## config.mk

```make
export PLATFORM = asap7
export DESIGN_NAME = cim_weight_loader
export DESIGN_NICKNAME = d
export VERILOG_FILES = /design/src/rtl/cim_pkg.sv /design/src/rtl/cim_weight_loader.sv
export SDC_FILE = /design/constraint.sdc
export NUM_CORES = 1
export LEC_CHECK = 0
export BUFFER_PORTS_ARGS = -buffer_cell BUFx2_ASAP7_75t_R
export CORE_UTILIZATION = 57
export CORNER = BC
export CTS_CLUSTER_DIAMETER = 10
export DETAILED_ROUTE_END_ITERATION = 10
export PLACE_DENSITY = 0.85
export SYNTH_ARGS = -nofsm -noshare
export SYNTH_HDL_FRONTEND = slang
export SYNTH_SLANG_ARGS = --single-unit
```

## constraint.sdc

```tcl
# times in ps, capacitances in fF
create_clock -name clk -period 350 [get_ports clk]
set_clock_uncertainty 20 [all_clocks]
set_input_delay 35 -clock clk [delete_from_list [all_inputs] [get_ports clk]]
set_output_delay 35 -clock clk [all_outputs]
set_load 2 [all_outputs]
```

## src/rtl/cim_pkg.sv

```systemverilog
// Shared definitions for the CIM weight-loading path: default geometry,
// loader state encoding and ping/pong row-select constants.
package cim_pkg;

    // Default bank geometry: 144 rows per bank, 8 bit-slice banks.
    localparam int ROWS_DEF       = 144;
    localparam int ADDR_WIDTH_DEF = 8;
    localparam int BANKS_DEF      = 8;

    // Loader FSM encoding.
    typedef enum logic {
        LOAD      = 1'b0,
        WAIT_SWAP = 1'b1
    } loader_state_e;

    // Row-select values shared by the writer and the MAC datapath.
    localparam logic ROW_PING = 1'b0;
    localparam logic ROW_PONG = 1'b1;

    // The row being written is always the one the MAC is not reading.
    function automatic logic shadow_row(input logic active);
        return ~active;
    endfunction

endpackage : cim_pkg

```

## src/rtl/cim_weight_loader.sv

```systemverilog
// Weight loader for the CIM bit-slice banks. Accepts one weight word per row,
// broadcasts it as a single registered write to all banks, and manages the
// ping/pong swap between the shadow row (being written) and the active row
// (being read by the MAC).
module cim_weight_loader
    import cim_pkg::*;
#(
    parameter int ROWS       = ROWS_DEF,
    parameter int ADDR_WIDTH = ADDR_WIDTH_DEF,
    parameter int BANKS      = BANKS_DEF
) (
    input  logic                  clk,
    input  logic                  rst,
    input  logic                  s_valid,
    output logic                  s_ready,
    input  logic [BANKS-1:0]      s_data,
    input  logic                  s_last,
    input  logic                  mac_release,
    output logic                  bank_we,
    output logic [ADDR_WIDTH-1:0] bank_wa,
    output logic [BANKS-1:0]      bank_d,
    output logic                  bank_write_to_pong_row,
    output logic                  active_row,
    output logic                  active_valid,
    output logic                  load_done,
    output logic                  frame_err
);

    localparam logic [ADDR_WIDTH-1:0] LAST_ADDR = ADDR_WIDTH'(ROWS - 1);

    loader_state_e         state_q, state_d;
    logic [ADDR_WIDTH-1:0] addr_q, addr_d;
    logic                  release_pending_q, release_pending_d;

    logic                  bank_we_q, bank_we_d;
    logic [ADDR_WIDTH-1:0] bank_wa_q, bank_wa_d;
    logic [BANKS-1:0]      bank_d_q, bank_d_d;
    logic                  pong_q, pong_d;
    logic                  active_row_q, active_row_d;
    logic                  active_valid_q, active_valid_d;
    logic                  load_done_q, load_done_d;
    logic                  frame_err_q, frame_err_d;

    logic                  accept;
    logic                  at_last;
    logic                  swap;

    assign accept  = s_valid & s_ready;
    assign at_last = (addr_q == LAST_ADDR);
    // A swap may happen once the shadow row is full and either nothing valid
    // is being read yet or the MAC has released (now or earlier).
    assign swap    = (state_q == WAIT_SWAP) &&
                     (!active_valid_q || mac_release || release_pending_q);

    // FSM state register.
    always_ff @(posedge clk) begin
        if (rst) begin
            state_q <= LOAD;
        end else begin
            state_q <= state_d;
        end
    end

    // FSM next state: fill a full frame, then hold until the swap is allowed.
    always_comb begin
        state_d = state_q;
        case (state_q)
            LOAD:      if (accept && at_last) state_d = WAIT_SWAP;
            WAIT_SWAP: if (swap)              state_d = LOAD;
            default:                          state_d = LOAD;
        endcase
    end

    // FSM outputs: the only combinational output, ready while loading.
    always_comb begin
        s_ready = (state_q == LOAD);
    end

    // Next values for the address counter, write port and row bookkeeping.
    always_comb begin
        addr_d            = addr_q;
        bank_we_d         = accept;
        bank_wa_d         = bank_wa_q;
        bank_d_d          = bank_d_q;
        pong_d            = pong_q;
        active_row_d      = active_row_q;
        active_valid_d    = active_valid_q;
        load_done_d       = swap;
        frame_err_d       = 1'b0;
        release_pending_d = release_pending_q;

        if (accept) begin
            // Frame length is fixed at ROWS words; s_last only flags mismatches.
            addr_d      = at_last ? '0 : addr_q + 1'b1;
            bank_wa_d   = addr_q;
            bank_d_d    = s_data;
            pong_d      = shadow_row(active_row_q);
            frame_err_d = (s_last != at_last);
        end

        if (swap) begin
            active_row_d      = ~active_row_q;
            active_valid_d    = 1'b1;
            release_pending_d = 1'b0;
        end else if (mac_release) begin
            // Early release is remembered so the swap fires at frame end.
            release_pending_d = 1'b1;
        end
    end

    // Registered datapath and row state; everything returns to reset values.
    always_ff @(posedge clk) begin
        if (rst) begin
            addr_q            <= '0;
            release_pending_q <= 1'b0;
            bank_we_q         <= 1'b0;
            bank_wa_q         <= '0;
            bank_d_q          <= '0;
            pong_q            <= ROW_PONG;
            active_row_q      <= ROW_PING;
            active_valid_q    <= 1'b0;
            load_done_q       <= 1'b0;
            frame_err_q       <= 1'b0;
        end else begin
            addr_q            <= addr_d;
            release_pending_q <= release_pending_d;
            bank_we_q         <= bank_we_d;
            bank_wa_q         <= bank_wa_d;
            bank_d_q          <= bank_d_d;
            pong_q            <= pong_d;
            active_row_q      <= active_row_d;
            active_valid_q    <= active_valid_d;
            load_done_q       <= load_done_d;
            frame_err_q       <= frame_err_d;
        end
    end

    assign bank_we                = bank_we_q;
    assign bank_wa                = bank_wa_q;
    assign bank_d                 = bank_d_q;
    assign bank_write_to_pong_row = pong_q;
    assign active_row             = active_row_q;
    assign active_valid           = active_valid_q;
    assign load_done              = load_done_q;
    assign frame_err              = frame_err_q;

endmodule : cim_weight_loader

```

## asap7_excerpts/config.mk

```make
# Excerpt of asap7/config.mk
# A value set with ?= is a default, which the design's own settings replace.
export DONT_USE_CELLS          = *x1p*_ASAP7* *xp*_ASAP7*
export DONT_USE_CELLS          += SDF* ICG*
export IO_PLACER_H             ?= M4
export IO_PLACER_V             ?= M5
export PLACE_DENSITY ?= 0.60
export MIN_ROUTING_LAYER       ?= M2
export MIN_CLK_ROUTING_LAYER   ?= M4
export MAX_ROUTING_LAYER       ?= M7
```

## asap7_excerpts/tech.lef

```lef
# Excerpt of asap7/lef/asap7_tech_1x_201209.lef
LAYER M1
  TYPE ROUTING ;
  DIRECTION VERTICAL ;
  PITCH 0.036 ;
  WIDTH 0.018 ;
END M1
LAYER M2
  TYPE ROUTING ;
  DIRECTION HORIZONTAL ;
  WIDTH 0.018 ;
  PITCH 0.045 0.036 ;
END M2
LAYER M3
  TYPE ROUTING ;
  DIRECTION VERTICAL ;
  PITCH 0.036 ;
  WIDTH 0.018 ;
END M3
LAYER M4
  TYPE ROUTING ;
  DIRECTION HORIZONTAL ;
  PITCH 0.048 ;
  WIDTH 0.024 ;
END M4
LAYER M5
  TYPE ROUTING ;
  DIRECTION VERTICAL ;
  PITCH 0.048 ;
  WIDTH 0.024 ;
END M5
LAYER M6
  TYPE ROUTING ;
  DIRECTION HORIZONTAL ;
  PITCH 0.064 ;
  WIDTH 0.032 ;
END M6
LAYER M7
  TYPE ROUTING ;
  DIRECTION VERTICAL ;
  PITCH 0.064 ;
  WIDTH 0.032 ;
  TYPE ROUTING ;
  DIRECTION VERTICAL ;
END M7
# Excerpt of asap7/lef/asap7sc7p5t_28_R_1x_220121a.lef
SITE asap7sc7p5t
  CLASS CORE ;
  SIZE 0.054 BY 0.270 ;
END asap7sc7p5t
```

## asap7_excerpts/setRC.tcl

```tcl
# Excerpt of asap7/setRC.tcl
# kohm/um and fF/um, for estimates until the routed wires are extracted.
set_layer_rc -layer M2 -resistance 4.62311E-02 -capacitance 1.84542E-01
set_layer_rc -layer M3 -resistance 3.63251E-02 -capacitance 1.53955E-01
set_layer_rc -layer M4 -resistance 2.03083E-02 -capacitance 1.89434E-01
set_layer_rc -layer M5 -resistance 1.93005E-02 -capacitance 1.71593E-01
set_layer_rc -layer M6 -resistance 1.18619E-02 -capacitance 1.76146E-01
set_layer_rc -layer M7 -resistance 1.25311E-02 -capacitance 1.47030E-01
set_wire_rc -signal -resistance 3.23151E-02 -capacitance 1.73323E-01
set_wire_rc -clock -resistance 5.13971E-02 -capacitance 1.44549E-01
```

## asap7_excerpts/cells.lib

```liberty
/* An excerpt, not the whole library; the values are those that the flow read. Cells: for some kinds
   of gate, the type with the most total area after synthesis of run 1. It also covers part of the
   worst setup path after synthesis of run 1. Delay tables are given for some arcs of that path.
   Units and nominal conditions, the same in each file, are given once. Other cells, attributes and
   tables are omitted. */
/* asap7/lib/NLDM/asap7sc7p5t_INVBUF_RVT_FF_nldm_220122.lib.gz */
library (asap7sc7p5t_INVBUF_RVT_FF_nldm_211120) {
  delay_model : table_lookup;
  capacitive_load_unit (1,ff);
  leakage_power_unit : "1pW";
  time_unit : "1ps";
  voltage_unit : "1V";
  input_threshold_pct_fall : 50;
  input_threshold_pct_rise : 50;
  nom_temperature : 0;
  nom_voltage : 0.77;
  output_threshold_pct_fall : 50;
  output_threshold_pct_rise : 50;
  slew_lower_threshold_pct_fall : 10;
  slew_lower_threshold_pct_rise : 10;
  slew_upper_threshold_pct_fall : 90;
  slew_upper_threshold_pct_rise : 90;
  operating_conditions (PVT_0P77V_0C) {
    process : 1;
    temperature : 0;
    voltage : 0.77;
  }
  lu_table_template (delay_template_7x7_x1) {
    variable_1 : input_net_transition;
    variable_2 : total_output_net_capacitance;
  }
  cell (BUFx3_ASAP7_75t_R) {
    area : 0.08748;
    pin (Y) {
      direction : output;
      function : "A";
      timing () {
        related_pin : "A";
        timing_sense : positive_unate;
        timing_type : combinational;
        cell_rise (delay_template_7x7_x1) {
          index_1 ("5, 10, 20, 40, 80, 160, 320");
          index_2 ("1.44, 2.88, 5.76, 11.52, 23.04, 46.08, 92.16");
          values ( \
            "11.5991, 13.2707, 16.1685, 21.4832, 31.7658, 52.1587, 92.8633", \
            "13.1278, 14.7776, 17.6644, 22.9715, 33.2555, 53.6453, 94.3518", \
            "15.8255, 17.495, 20.3944, 25.6585, 35.9459, 56.3511, 97.0527", \
            "19.397, 21.1285, 24.0605, 29.4169, 39.6587, 60.0748, 100.767", \
            "24.01, 25.8579, 28.8689, 34.2457, 44.549, 64.9698, 105.804", \
            "29.7434, 31.8028, 35.0564, 40.4207, 50.6544, 71.1613, 111.883", \
            "36.184, 38.5544, 42.1955, 48.0169, 58.3653, 78.6883, 119.356" \
          );
        }
      }
    }
    pin (A) {
      direction : input;
      capacitance : 0.693513;
    }
  }
  cell (INVx1_ASAP7_75t_R) {
    area : 0.04374;
    leakage_power () {
      value : 32.6162;
    }
    pin (Y) {
      direction : output;
      function : "!A";
    }
    pin (A) {
      direction : input;
      capacitance : 0.683716;
    }
  }
}
/* asap7/lib/NLDM/asap7sc7p5t_OA_RVT_FF_nldm_211120.lib.gz */
library (asap7sc7p5t_OA_RVT_FF_nldm_211120) {
  cell (OA211x2_ASAP7_75t_R) {
    area : 0.11664;
    leakage_power () {
      value : 109.87;
    }
    pin (Y) {
      direction : output;
      function : "(A1 * B * C) + (A2 * B * C)";
    }
    pin (A1) {
      direction : input;
      capacitance : 0.541166;
    }
    pin (A2) {
      direction : input;
      capacitance : 0.570419;
    }
    pin (B) {
      direction : input;
      capacitance : 0.437017;
    }
    pin (C) {
      direction : input;
      capacitance : 0.447261;
    }
  }
}
/* asap7/lib/NLDM/asap7sc7p5t_SIMPLE_RVT_FF_nldm_211120.lib.gz */
library (asap7sc7p5t_SIMPLE_RVT_FF_nldm_250407) {
  lu_table_template (delay_template_7x7) {
    variable_1 : input_net_transition;
    variable_2 : total_output_net_capacitance;
  }
  cell (NAND2x1_ASAP7_75t_R) {
    area : 0.08748;
    cell_leakage_power : 73.0228;
    leakage_power () {
      value : 73.0228;
    }
    pin (Y) {
      direction : output;
      function : "(!A) + (!B)";
      timing () {
        related_pin : "B";
        timing_sense : negative_unate;
        timing_type : combinational;
        cell_fall (delay_template_7x7) {
          index_1 ("5, 10, 20, 40, 80, 160, 320");
          index_2 ("0.72, 1.44, 2.88, 5.76, 11.52, 23.04, 46.08");
          values ( \
            "5.07962, 6.60964, 9.56679, 15.401, 26.994, 50.1675, 96.4414", \
            "6.2146, 8.04685, 11.0664, 16.9149, 28.5445, 51.6913, 98.0291", \
            "7.52647, 9.95867, 13.8238, 19.9753, 31.6101, 54.7895, 101.113", \
            "9.01385, 12.2779, 17.3905, 25.3686, 37.7962, 60.9974, 107.375", \
            "10.4924, 14.7092, 21.5665, 32.2384, 48.427, 73.4517, 119.847", \
            "11.2839, 16.9624, 26.0131, 40.2937, 61.8858, 94.5008, 144.766", \
            "10.0819, 17.6799, 29.8127, 48.5209, 77.6413, 121.129, 186.739" \
          );
        }
      }
    }
    pin (A) {
      direction : input;
      capacitance : 1.07898;
    }
    pin (B) {
      direction : input;
      capacitance : 1.08055;
    }
  }
}
/* asap7/lib/NLDM/asap7sc7p5t_SEQ_RVT_FF_nldm_220123.lib */
library (asap7sc7p5t_SEQ_RVT_FF_nldm_220123) {
  lu_table_template (delay_template_7x7) {
    variable_1 : input_net_transition;
    variable_2 : total_output_net_capacitance;
  }
  cell (DFFHQNx1_ASAP7_75t_R) {
    area : 0.2916;
    leakage_power () {
      value : 150.698;
    }
    pin (QN) {
      direction : output;
      function : "IQN";
      timing () {
        related_pin : "CLK";
        timing_sense : non_unate;
        timing_type : rising_edge;
        cell_fall (delay_template_7x7) {
          index_1 ("5, 10, 20, 40, 80, 160, 320");
          index_2 ("0.72, 1.44, 2.88, 5.76, 11.52, 23.04, 46.08");
          values ( \
            "32.221, 35.789, 41.5655, 50.4255, 65.2031, 92.4605, 145.878", \
            "33.746, 37.3171, 43.095, 51.954, 66.7169, 93.9906, 147.409", \
            "36.461, 40.0331, 45.8049, 54.6668, 69.46, 96.7046, 150.123", \
            "40.3932, 43.9543, 49.7248, 58.5865, 73.3693, 100.627, 154.045", \
            "45.564, 49.1282, 54.8955, 63.7651, 78.5317, 105.809, 159.231", \
            "52.3004, 55.8437, 61.6145, 70.4879, 85.2735, 112.537, 165.966", \
            "60.604, 64.1543, 69.9242, 78.7897, 93.5819, 120.861, 174.31" \
          );
        }
      }
    }
    pin (CLK) {
      direction : input;
      capacitance : 0.52201;
    }
    pin (D) {
      direction : input;
      capacitance : 0.62135;
    }
    ff (IQN,IQNN) {
      clocked_on : "CLK";
      next_state : "!D";
    }
  }
}
```

# == Yosys cells after proc, flatten, opt, wreduce, memory -nomap -nowiden ==
# Cells that the tools add are included.
# word_totals
output_inout_bits,23
input_bits,13
wordCells,29
ff_bits,32
# classes
bitwise,4
n_addsub,1
eq_ne,2
reduce_logical,7
muxes,4
# op_table
op,n
$add A8 B1 Y8 const B,1
$eq A8 B8 Y1 const B,1
$mux W8,1
$reduce_or A2 Y1,2
$not A1 Y1,3
$logic_and A1 B1 Y1,2
$logic_or A1 B1 Y1,2
$mux W1,2
$pmux W1 S2,1
$and A1 B1 Y1,1
$logic_not A1 Y1,1
$ne A1 B1 Y1,1

# == Logic depth before layout (Yosys ltp) ==
# Gate-level depths: netlist of run 1.
# logic_depth
word_depth,6
depth_mapped,5

# == Worst setup path before layout of run 1 ==
# No wires, ideal clock.
# synth_timing
kind,reg-to-reg
startpoint,register state_q
endpoint,"register bank_d_q[7], in the netlist bank_d[7]"
path_slack_ps,154.8
required_ps,319.8
synth_period_minus_slack_ps,195.2
setup_time_ps,10.2
stages_incl_launch_ff,6
path_buffers,2
t_arrival_ps,165.1
cell_sequence,DFFHQNx1 > NAND2x1 > BUFx2 > BUFx3 > NAND2x1 > OA211x2
# synth_via
elab_chain_cells,2
# synth_lines
element,line_no,rtl
start: declaration,cim_weight_loader.sv:31,"loader_state_e state_q, state_d;"
start signal: assignment,cim_weight_loader.sv:60,state_q <= state_d;
$not A1 Y1,-,
$and A1 B1 Y1,cim_weight_loader.sv:48,assign accept = s_valid & s_ready;
end signal: assignment,cim_weight_loader.sv:129,bank_d_q <= bank_d_d;
end: declaration,cim_weight_loader.sv:37,"logic [BANKS-1:0] bank_d_q, bank_d_d;"
# Every way passes these cells.
# A chain may end at the register's enable or synchronous reset.

# == Worst setup path after layout of run 1 ==
# layout_timing
startpoint,register state_q
endpoint,register addr_q[7]
# layout_via
elab_chain_cells,2
# layout_lines
element,line_no,rtl
$not A1 Y1,-,
$and A1 B1 Y1,cim_weight_loader.sv:48,
end signal: assignment,cim_weight_loader.sv:125,addr_q <= addr_d;
end: declaration,cim_weight_loader.sv:32,"logic [ADDR_WIDTH-1:0] addr_q, addr_d;"
# Every way passes these cells.

# == Use of the excerpt's cells after synthesis of run 1 ==
# synth_cell_usage
cell,n,total_area_um2
DFFHQNx1,32,9.331
OA211x2,17,1.983
NAND2x1,19,1.662
INVx1,33,1.443
BUFx3,1,0.087
types not in the excerpt (20),43,4.651
all cells,145,19.158

# == Worst setup path after synthesis of run 1, arc by arc ==
# No wires, ideal clock.
# synth_launch
kind,reg-to-reg
launch_clock_arrival_ps,0.0
# synth_path_arcs
cell,arc,edges,input_slew_ps,load_cap_fF,cell_delay_ps
DFFHQNx1,CLK->QN,rise->fall,0.0,6.00,49.5
NAND2x1,A->Y,fall->rise,39.3,3.56,26.7
BUFx2,A->Y,rise->rise,32.4,8.90,30.1
BUFx3,A->Y,rise->rise,29.6,10.79,26.8
NAND2x1,B->Y,rise->fall,24.9,0.43,6.8
OA211x2,B->Y,fall->fall,8.8,0.62,25.1
# synth_path_end
t_arrival_ps,165.1
required_ps,319.8
path_slack_ps,154.8

==> run_results.csv, run 1 <==
group,metric,value,unit
clock_network,cts_sinks,32,
route,maxUsedRoutingLayer,"M5",
route,wl_m2,115,um
final_layout,final_common_cell,"BUFx2",
worst_setup_path,end_kind,"flop",
global_routing,grt_pass1_wl,554,um
route,drcViolationCount,0,
power,p_clk_share,31.3,%
hold_path,holdCritPathClass,"in2reg",
worst_setup_path,path_cells,"NAND2x1 -> BUFx3 -> AO221x2",
route,drt_pre_antenna_iters,2,
placement,gp_congestion,0.507,
timing,finalCriticalPeriod,230,ps
placement,dp_slack,120,ps
floorplan,die_w,7.80,um
timing,fin_setup_tns,0,ps
logic_synthesis,synth.top_cell.area_share,48.7,%
timing,fin_crit_sh,65.7,%
route,ant_nets,0,
power,p_per_area,10900,nW/um^2
clock_network,cts_setup_buffers,0,
clock_network,clk_path_buf_depth,2,
timing,setup_slack,120,ps
final_layout,fin_area,24.1,sq um
logic_synthesis,synth_cell_types,25,
clock_network,root_buffer,"BUFx2",
final_layout,nFillCells,172,
timing,fmax,4350,MHz
global_routing,grt_pass1_vias,1361,
power,peakVddDrop,0.00533,V
final_layout,utilization,74.3,%
timing,tightest_slew,136,ps
route,routed-wl-m4,30,um
placement,post-dp-hpwl,233,um
power,combPwrFrac,12.8,%
worst_setup_path,worst-setup-path-type,"reg2reg",
worst_setup_path,critical_path_arrival,240,ps
floorplan,die_h,7.80,um
logic_synthesis,syn-num-nets,158,
route,drt-initial-drc-count,15,
worst_setup_path,cp-start-kind,"flop",
route,routed_wl,321,um
placement,numPortBuffers,35,
global_routing,grt_use_total,7.30,%
logic_synthesis,synth_area,19.2,sq um
floorplan,coreArea,32.5,sq um
power,seq_power_share,55.9,%
clock_network,cts_buffers,5,
clock_network,cts_resized,0,
clock_network,worstSkewPairLatency,37,ps
timing,relSlewSlack,57.5,%
timing,hold_violations,0,
clock_network,hold_buffers,13,
final_layout,layout-drive-gt1-share,49.2,%
route,wl_m3,152,um
worst_setup_path,cpMaxStageDelayCell,"NAND2x1",
placement,postPlaceCellArea,22.5,sq um
floorplan,rows,21,
clock_network,h-tree-depth,2,
worst_setup_path,slowest_delay,70,ps
clock_network,clkTransAtPathRegs,23,ps
floorplan,die_area,60.8,sq um
global_routing,overflow,0,
power,internal_power,195,uW
logic_synthesis,synthTopCellsByArea,"DFFHQNx1, OA211x2, NAND2x1",
final_layout,final_nets,207,
logic_synthesis,ys_warn_count,1,
route,routedWlPerCell,1.35,um
final_layout,sequential_cell_area,9.33,sq um
route,vias,1338,
logic_synthesis,yosys_register_bits,32,
logic_synthesis,synth_seq_area_share,48.7,%
logic_synthesis,avgSynthCellArea,0.132,sq um
final_layout,final_cell_mix,"BUFx2, INVx1, DFFHQNx1",
power,leakage,14.8,nW
final_layout,n_antenna_cell,0,
logic_synthesis,synth_top_area_cell,"DFFHQNx1",
outcome,outcome,"completed",
floorplan,start_util,59.0,%
final_layout,multi_input_area,7.86,sq um
power,swShare,25.8,%
timing,drv_slew,0,
global_routing,grt_max_degree,28,
final_layout,stdcell_count,237,
route,via_per_inst,5.65,
logic_synthesis,syn_inst,145,
timing,finalSetupViolations,0,
timing,rsz0062_at_grt,"false",
power,power.switching,67.7,uW
placement,dp.cells,216,
run,drv_cap,0,
floorplan,io_pins,36,
final_layout,area_growth,25.9,%
clock_network,cts_tree,"built",
worst_setup_path,cp_max_fo,24,
worst_setup_path,crit_required,360,ps
stage by stage:
stage | hold WS [ps] | power [mW]
after floorplan | 22.4 | 0.173
after global placement | 26.0 | 0.182
after detailed placement | 26.9 | 0.183
after CTS | 3.13 | 0.264
after global routing | 3.10 | 0.269
final | 4.01 | 0.262
registers in the layout (all words and copies together), names as in the netlist:
name and count:
active_row 1, active_valid 1, addr_q 8, bank_d 8, bank_wa 8, bank_we 1, bank_write_to_pong_row 1, frame_err 1
load_done 1, release_pending_q 1, state_q 1
worst max-delay path: cells and delay by family (launching register included):
kind | cells | cell delay (ps)
AOI/OAI and AO/OA | 1 | 33
buffers and inverters | 1 | 43
DFF | 1 | 54
and+or+nand+nor | 1 | 70
area by class of cell:
| cell class | instances | share of cell area (%) |
|---|---|---|
| inverters | 33 | 5.99 |
| clock buffers | 7 | 2.48 |
| well taps | 42 | 5.08 |
| flip-flops and latches | 32 | 38.7 |
| repair buffers | 49 | 14.9 |
| multi-input cells | 73 | 32.6 |
| clock inverters | 1 | 0.302 |
cells by family (layout without fill, tap and decap cells):
logic type / count (synthesis) / count (layout) / share of synthesized area (%)
xor gates and xnor gates: 5 / 5 / 4.19
DFF: 32 / 32 / 48.7
buffers and inverters: 40 / 90 / 10.3
AOI/OAI and AO/OA: 26 / 26 / 16.2
and+or+nand+nor: 42 / 42 / 20.6
power groups by stage:
stage / Clock [mW] / Combinational [mW] / Sequential [mW]
detailed placement: 0 / 0.0306 / 0.152
floorplan: 0 / 0.0216 / 0.152
finish: 0.0822 / 0.0335 / 0.147
CTS: 0.0831 / 0.0337 / 0.147
global route: 0.0870 / 0.0353 / 0.147
global placement: 0 / 0.0301 / 0.152
worst paths after layout:
check              from         end  slack, ps  cells past startpoint
max             state_q   addr_q[7]        120                      3
min                 rst     bank_we          4                      3
max reg2reg     state_q   addr_q[7]        120                      3
min reg2reg  bank_wa[0]  bank_wa[0]         27                      2
metal layers:
metal,GRT usage (%),vias up
M7,0,-
M6,0,0
M5,4.22,0
M4,3.43,30
M3,13.9,81
M2,14.7,669
M1,-,558
synthesized netlist by cell type, drive strengths merged:
library cell / count
AND2: 6
AND3: 3
AND4: 2
AO21: 2
AO221: 1
AOI21: 2
BUF: 7
DFFHQN: 32
INV: 33
NAND2: 19
NOR2: 2
OA21: 1
OA211: 17
OA31: 1
OAI21: 2
OR2: 3
OR3: 2
OR4: 4
OR5: 1
XNOR2: 5
Note: power is estimated with default switching activity, not from simulation.
==> run 2: changes to the inputs <==
Settings changed: ABC_AREA set to 1, CORE_UTILIZATION 57 to 49, PLACE_DENSITY 0.85 to 0.77.
Clock period 350 ps to 210 ps, I/O delays scaled along.
==> run 2 against run 1 <==
Non-clock buffer count is 16 higher. Count of clock-buffer cells in the layout stayed put. Cell count is 16% higher. First-iteration DRC count is 6.7% lower. Maximum frequency is 27% higher. Clock power is 69% higher. Register-to-register slack worse by 92 ps. Critical endpoint is now bank_wa[7]. Largest cell class unchanged.
==> run_results.csv, run 2 <==
group,metric,value,unit
worst_setup_path,critPathMostFrequentCell,"OA21x2",
route,vias,1447,
logic_synthesis,ys_top_cells_by_count,"INVx1, DFFHQNx1, OA21x2, NOR2x1, NAND2x1",
hold_path,min_to,"frame_err",
worst_setup_path,cpMaxStageDelayCell,"DFFHQNx1",
logic_synthesis,synth.top_cell.area_share,45.1,%
clock_network,cts_setup_buffers,0,
floorplan,rows,23,
logic_synthesis,syn_inst,161,
logic_synthesis,synthArstFlopShare,0,%
timing,relSlewSlack,67.1,%
logic_synthesis,synthTopCellsByArea,"DFFHQNx1, OA21x2, INVx1",
timing,finalCriticalPeriod,182,ps
final_layout,stdcell_count,274,
final_layout,area_growth,29.9,%
placement,numPortBuffers,35,
final_layout,layout-drive-gt1-share,48.2,%
power,leakage,15.2,nW
hold_path,holdPathStages,6,
worst_setup_path,path_buf_inv,1,
timing,rsz0062_at_grt,"false",
placement,dp.cells,240,
global_routing,grt_pass1_vias,1513,
final_layout,final_nets,240,
power,p_per_area,16700,nW/um^2
floorplan,die_area,72.2,sq um
global_routing,overflow,0,
route,ant_nets,0,
worst_setup_path,path_cells,"NAND2x2 -> BUFx3 -> OA21x2 -> OA21x2",
timing,hold_violations,0,
floorplan,die_h,8.50,um
clock_network,clkTransAtPathRegs,23,ps
timing,fmax,5500,MHz
outcome,outcome,"completed",
worst_setup_path,worst-setup-path-type,"reg2reg",
global_routing,grt_max_degree,19,
worst_setup_path,r2r_end,"bank_wa[7]",
timing,finalSetupViolations,0,
logic_synthesis,yosys_register_bits,32,
hold_path,holdCritPathClass,"in2reg",
clock_network,cts_sinks,32,
final_layout,n_antenna_cell,0,
run,drv_cap,0,
logic_synthesis,ys_warn_count,1,
logic_synthesis,synth_top_area_cell,"DFFHQNx1",
route,drcViolationCount,0,
placement,dp_slack,26.1,ps
final_layout,nFillCells,207,
worst_setup_path,crit_required,220,ps
worst_setup_path,critical_path_arrival,192,ps
worst_setup_path,path_delay_family,"flip-flops",
route,drt_pre_antenna_iters,2,
route,drt-initial-drc-count,14,
power,peakVddDrop,0.00506,V
route,routedWlPerCell,1.30,um
worst_setup_path,slowest_delay,57,ps
clock_network,clk_path_buf_depth,2,
route,wl_m3,168,um
worst_setup_path,r2r-start,"state_q",
worst_setup_path,cp_max_fo,17,
route,routed_wl,356,um
route,routed-wl-m4,33,um
floorplan,die_w,8.50,um
logic_synthesis,synthFlopType,"DFFHQNx1",
global_routing,grt_pass1_wl,617,um
placement,post-dp-hpwl,259,um
logic_synthesis,synth_cell_types,23,
clock_network,cts_tree,"built",
clock_network,h-tree-depth,2,
final_layout,final_cell_mix,"BUFx2, INVx1, DFFHQNx1",
clock_network,cts_buffers,5,
worst_setup_path,r2r_cells,4,
logic_synthesis,synth_seq_area_share,45.1,%
worst_setup_path,regToRegSetupSlack,28,ps
timing,tightest_slew,105,ps
global_routing,grt_use_total,6.90,%
clock_network,root_buffer,"BUFx2",
final_layout,final_common_cell,"BUFx2",
floorplan,coreArea,39.9,sq um
logic_synthesis,post-synth-top-count-cell,"INVx1",
placement,gp_congestion,0.489,
logic_synthesis,avgSynthCellArea,0.129,sq um
timing,fin_setup_tns,0,ps
logic_synthesis,syn-num-nets,174,
route,via_per_inst,5.28,
logic_synthesis,synth_area,20.7,sq um
route,wl_m2,136,um
floorplan,io_pins,36,
floorplan,start_util,51.8,%
worst_setup_path,cp-start-kind,"flop",
timing,setup_slack,28.2,ps
timing,drv_slew,0,
clock_network,worstSkewPairLatency,38,ps
timing,fin_crit_sh,86.6,%
worst_setup_path,end_kind,"flop",
hold_path,hold_path.startpoint,"s_last",
==> run 2: final cells by class <==
type / count / area (sq um) / share of cell area [%]
sequential: 32 / 9.33 / 34.7
multi-input combinational: 84 / 9.00 / 33.5
timing repair buffer: 65 / 4.80 / 17.9
inverter: 39 / 1.74 / 6.46
tap: 46 / 1.34 / 4.99
clock buffer: 7 / 0.598 / 2.22
clock inverter: 1 / 0.0729 / 0.271
==> run 2: kinds of logic (layout without fill, tap and decap cells) <==
| logic type | after synthesis | in the layout | share of synthesized area (%) |
|---|---|---|---|
| AOI/OAI and AO/OA | 49 | 49 | 25.4 |
| buffers and inverters | 45 | 112 | 11.4 |
| and+or+nand+nor | 34 | 34 | 17.3 |
| DFF | 32 | 32 | 45.1 |
| xor gates and xnor gates | 1 | 1 | 0.846 |
==> run 2: worst max path at each step <==
stage | start | to | slack (ps) | cells past startpoint
floorplan | state_q | bank_wa[4] | 36 | 4
global placement | state_q | bank_wa[0] | 30 | 5
detailed placement | state_q | bank_wa[0] | 26 | 5
CTS | state_q | bank_d[3] | 29 | 4
global route | state_q | bank_wa[4] | 23 | 4
finish | state_q | bank_wa[7] | 28 | 4
==> run 2: power breakdown <==
part           switching [mW]  total, mW  internal [mW]
clock                  0.0816      0.139         0.0574
combinational          0.0312     0.0679         0.0367
sequential            0.00456      0.242          0.237
==> run 2: what timing repair did <==
action,in CTS,in global routing
hold buffers,26,0
resized for setup,0,0
hold endpoints to repair,18,0
==> run 2: layer usage <==
metal	global-route usage [%]	vias up	part of all wire, %
M1	-	627	-
M2	13.4	732	38
M3	13.8	65	47
M4	3.87	23	9.3
M5	2.81	0	5.1
M6	0	0	0
M7	0	-	0
==> run 2: per-stage QoR <==
step / hold WS (ps) / area, sq um / util, % / total power, mW
floorplan: 1.23 / 20.7 / - / 0.292
global placement: 15.5 / 24.3 / 60.9 / 0.307
detailed placement: 16.4 / 24.3 / 60.9 / 0.308
CTS: 8.27 / 26.9 / 67.3 / 0.450
global route: 7.06 / 26.9 / 67.3 / 0.463
finish: 9.46 / 26.9 / 67.3 / 0.449
==> run 2: tightest hold or removal path: stages <==
cell and delay [ps]:
BUFx2 10, BUFx2 12, BUFx2 13, OAI21x1 5
BUFx2 12, AOI21x1 6
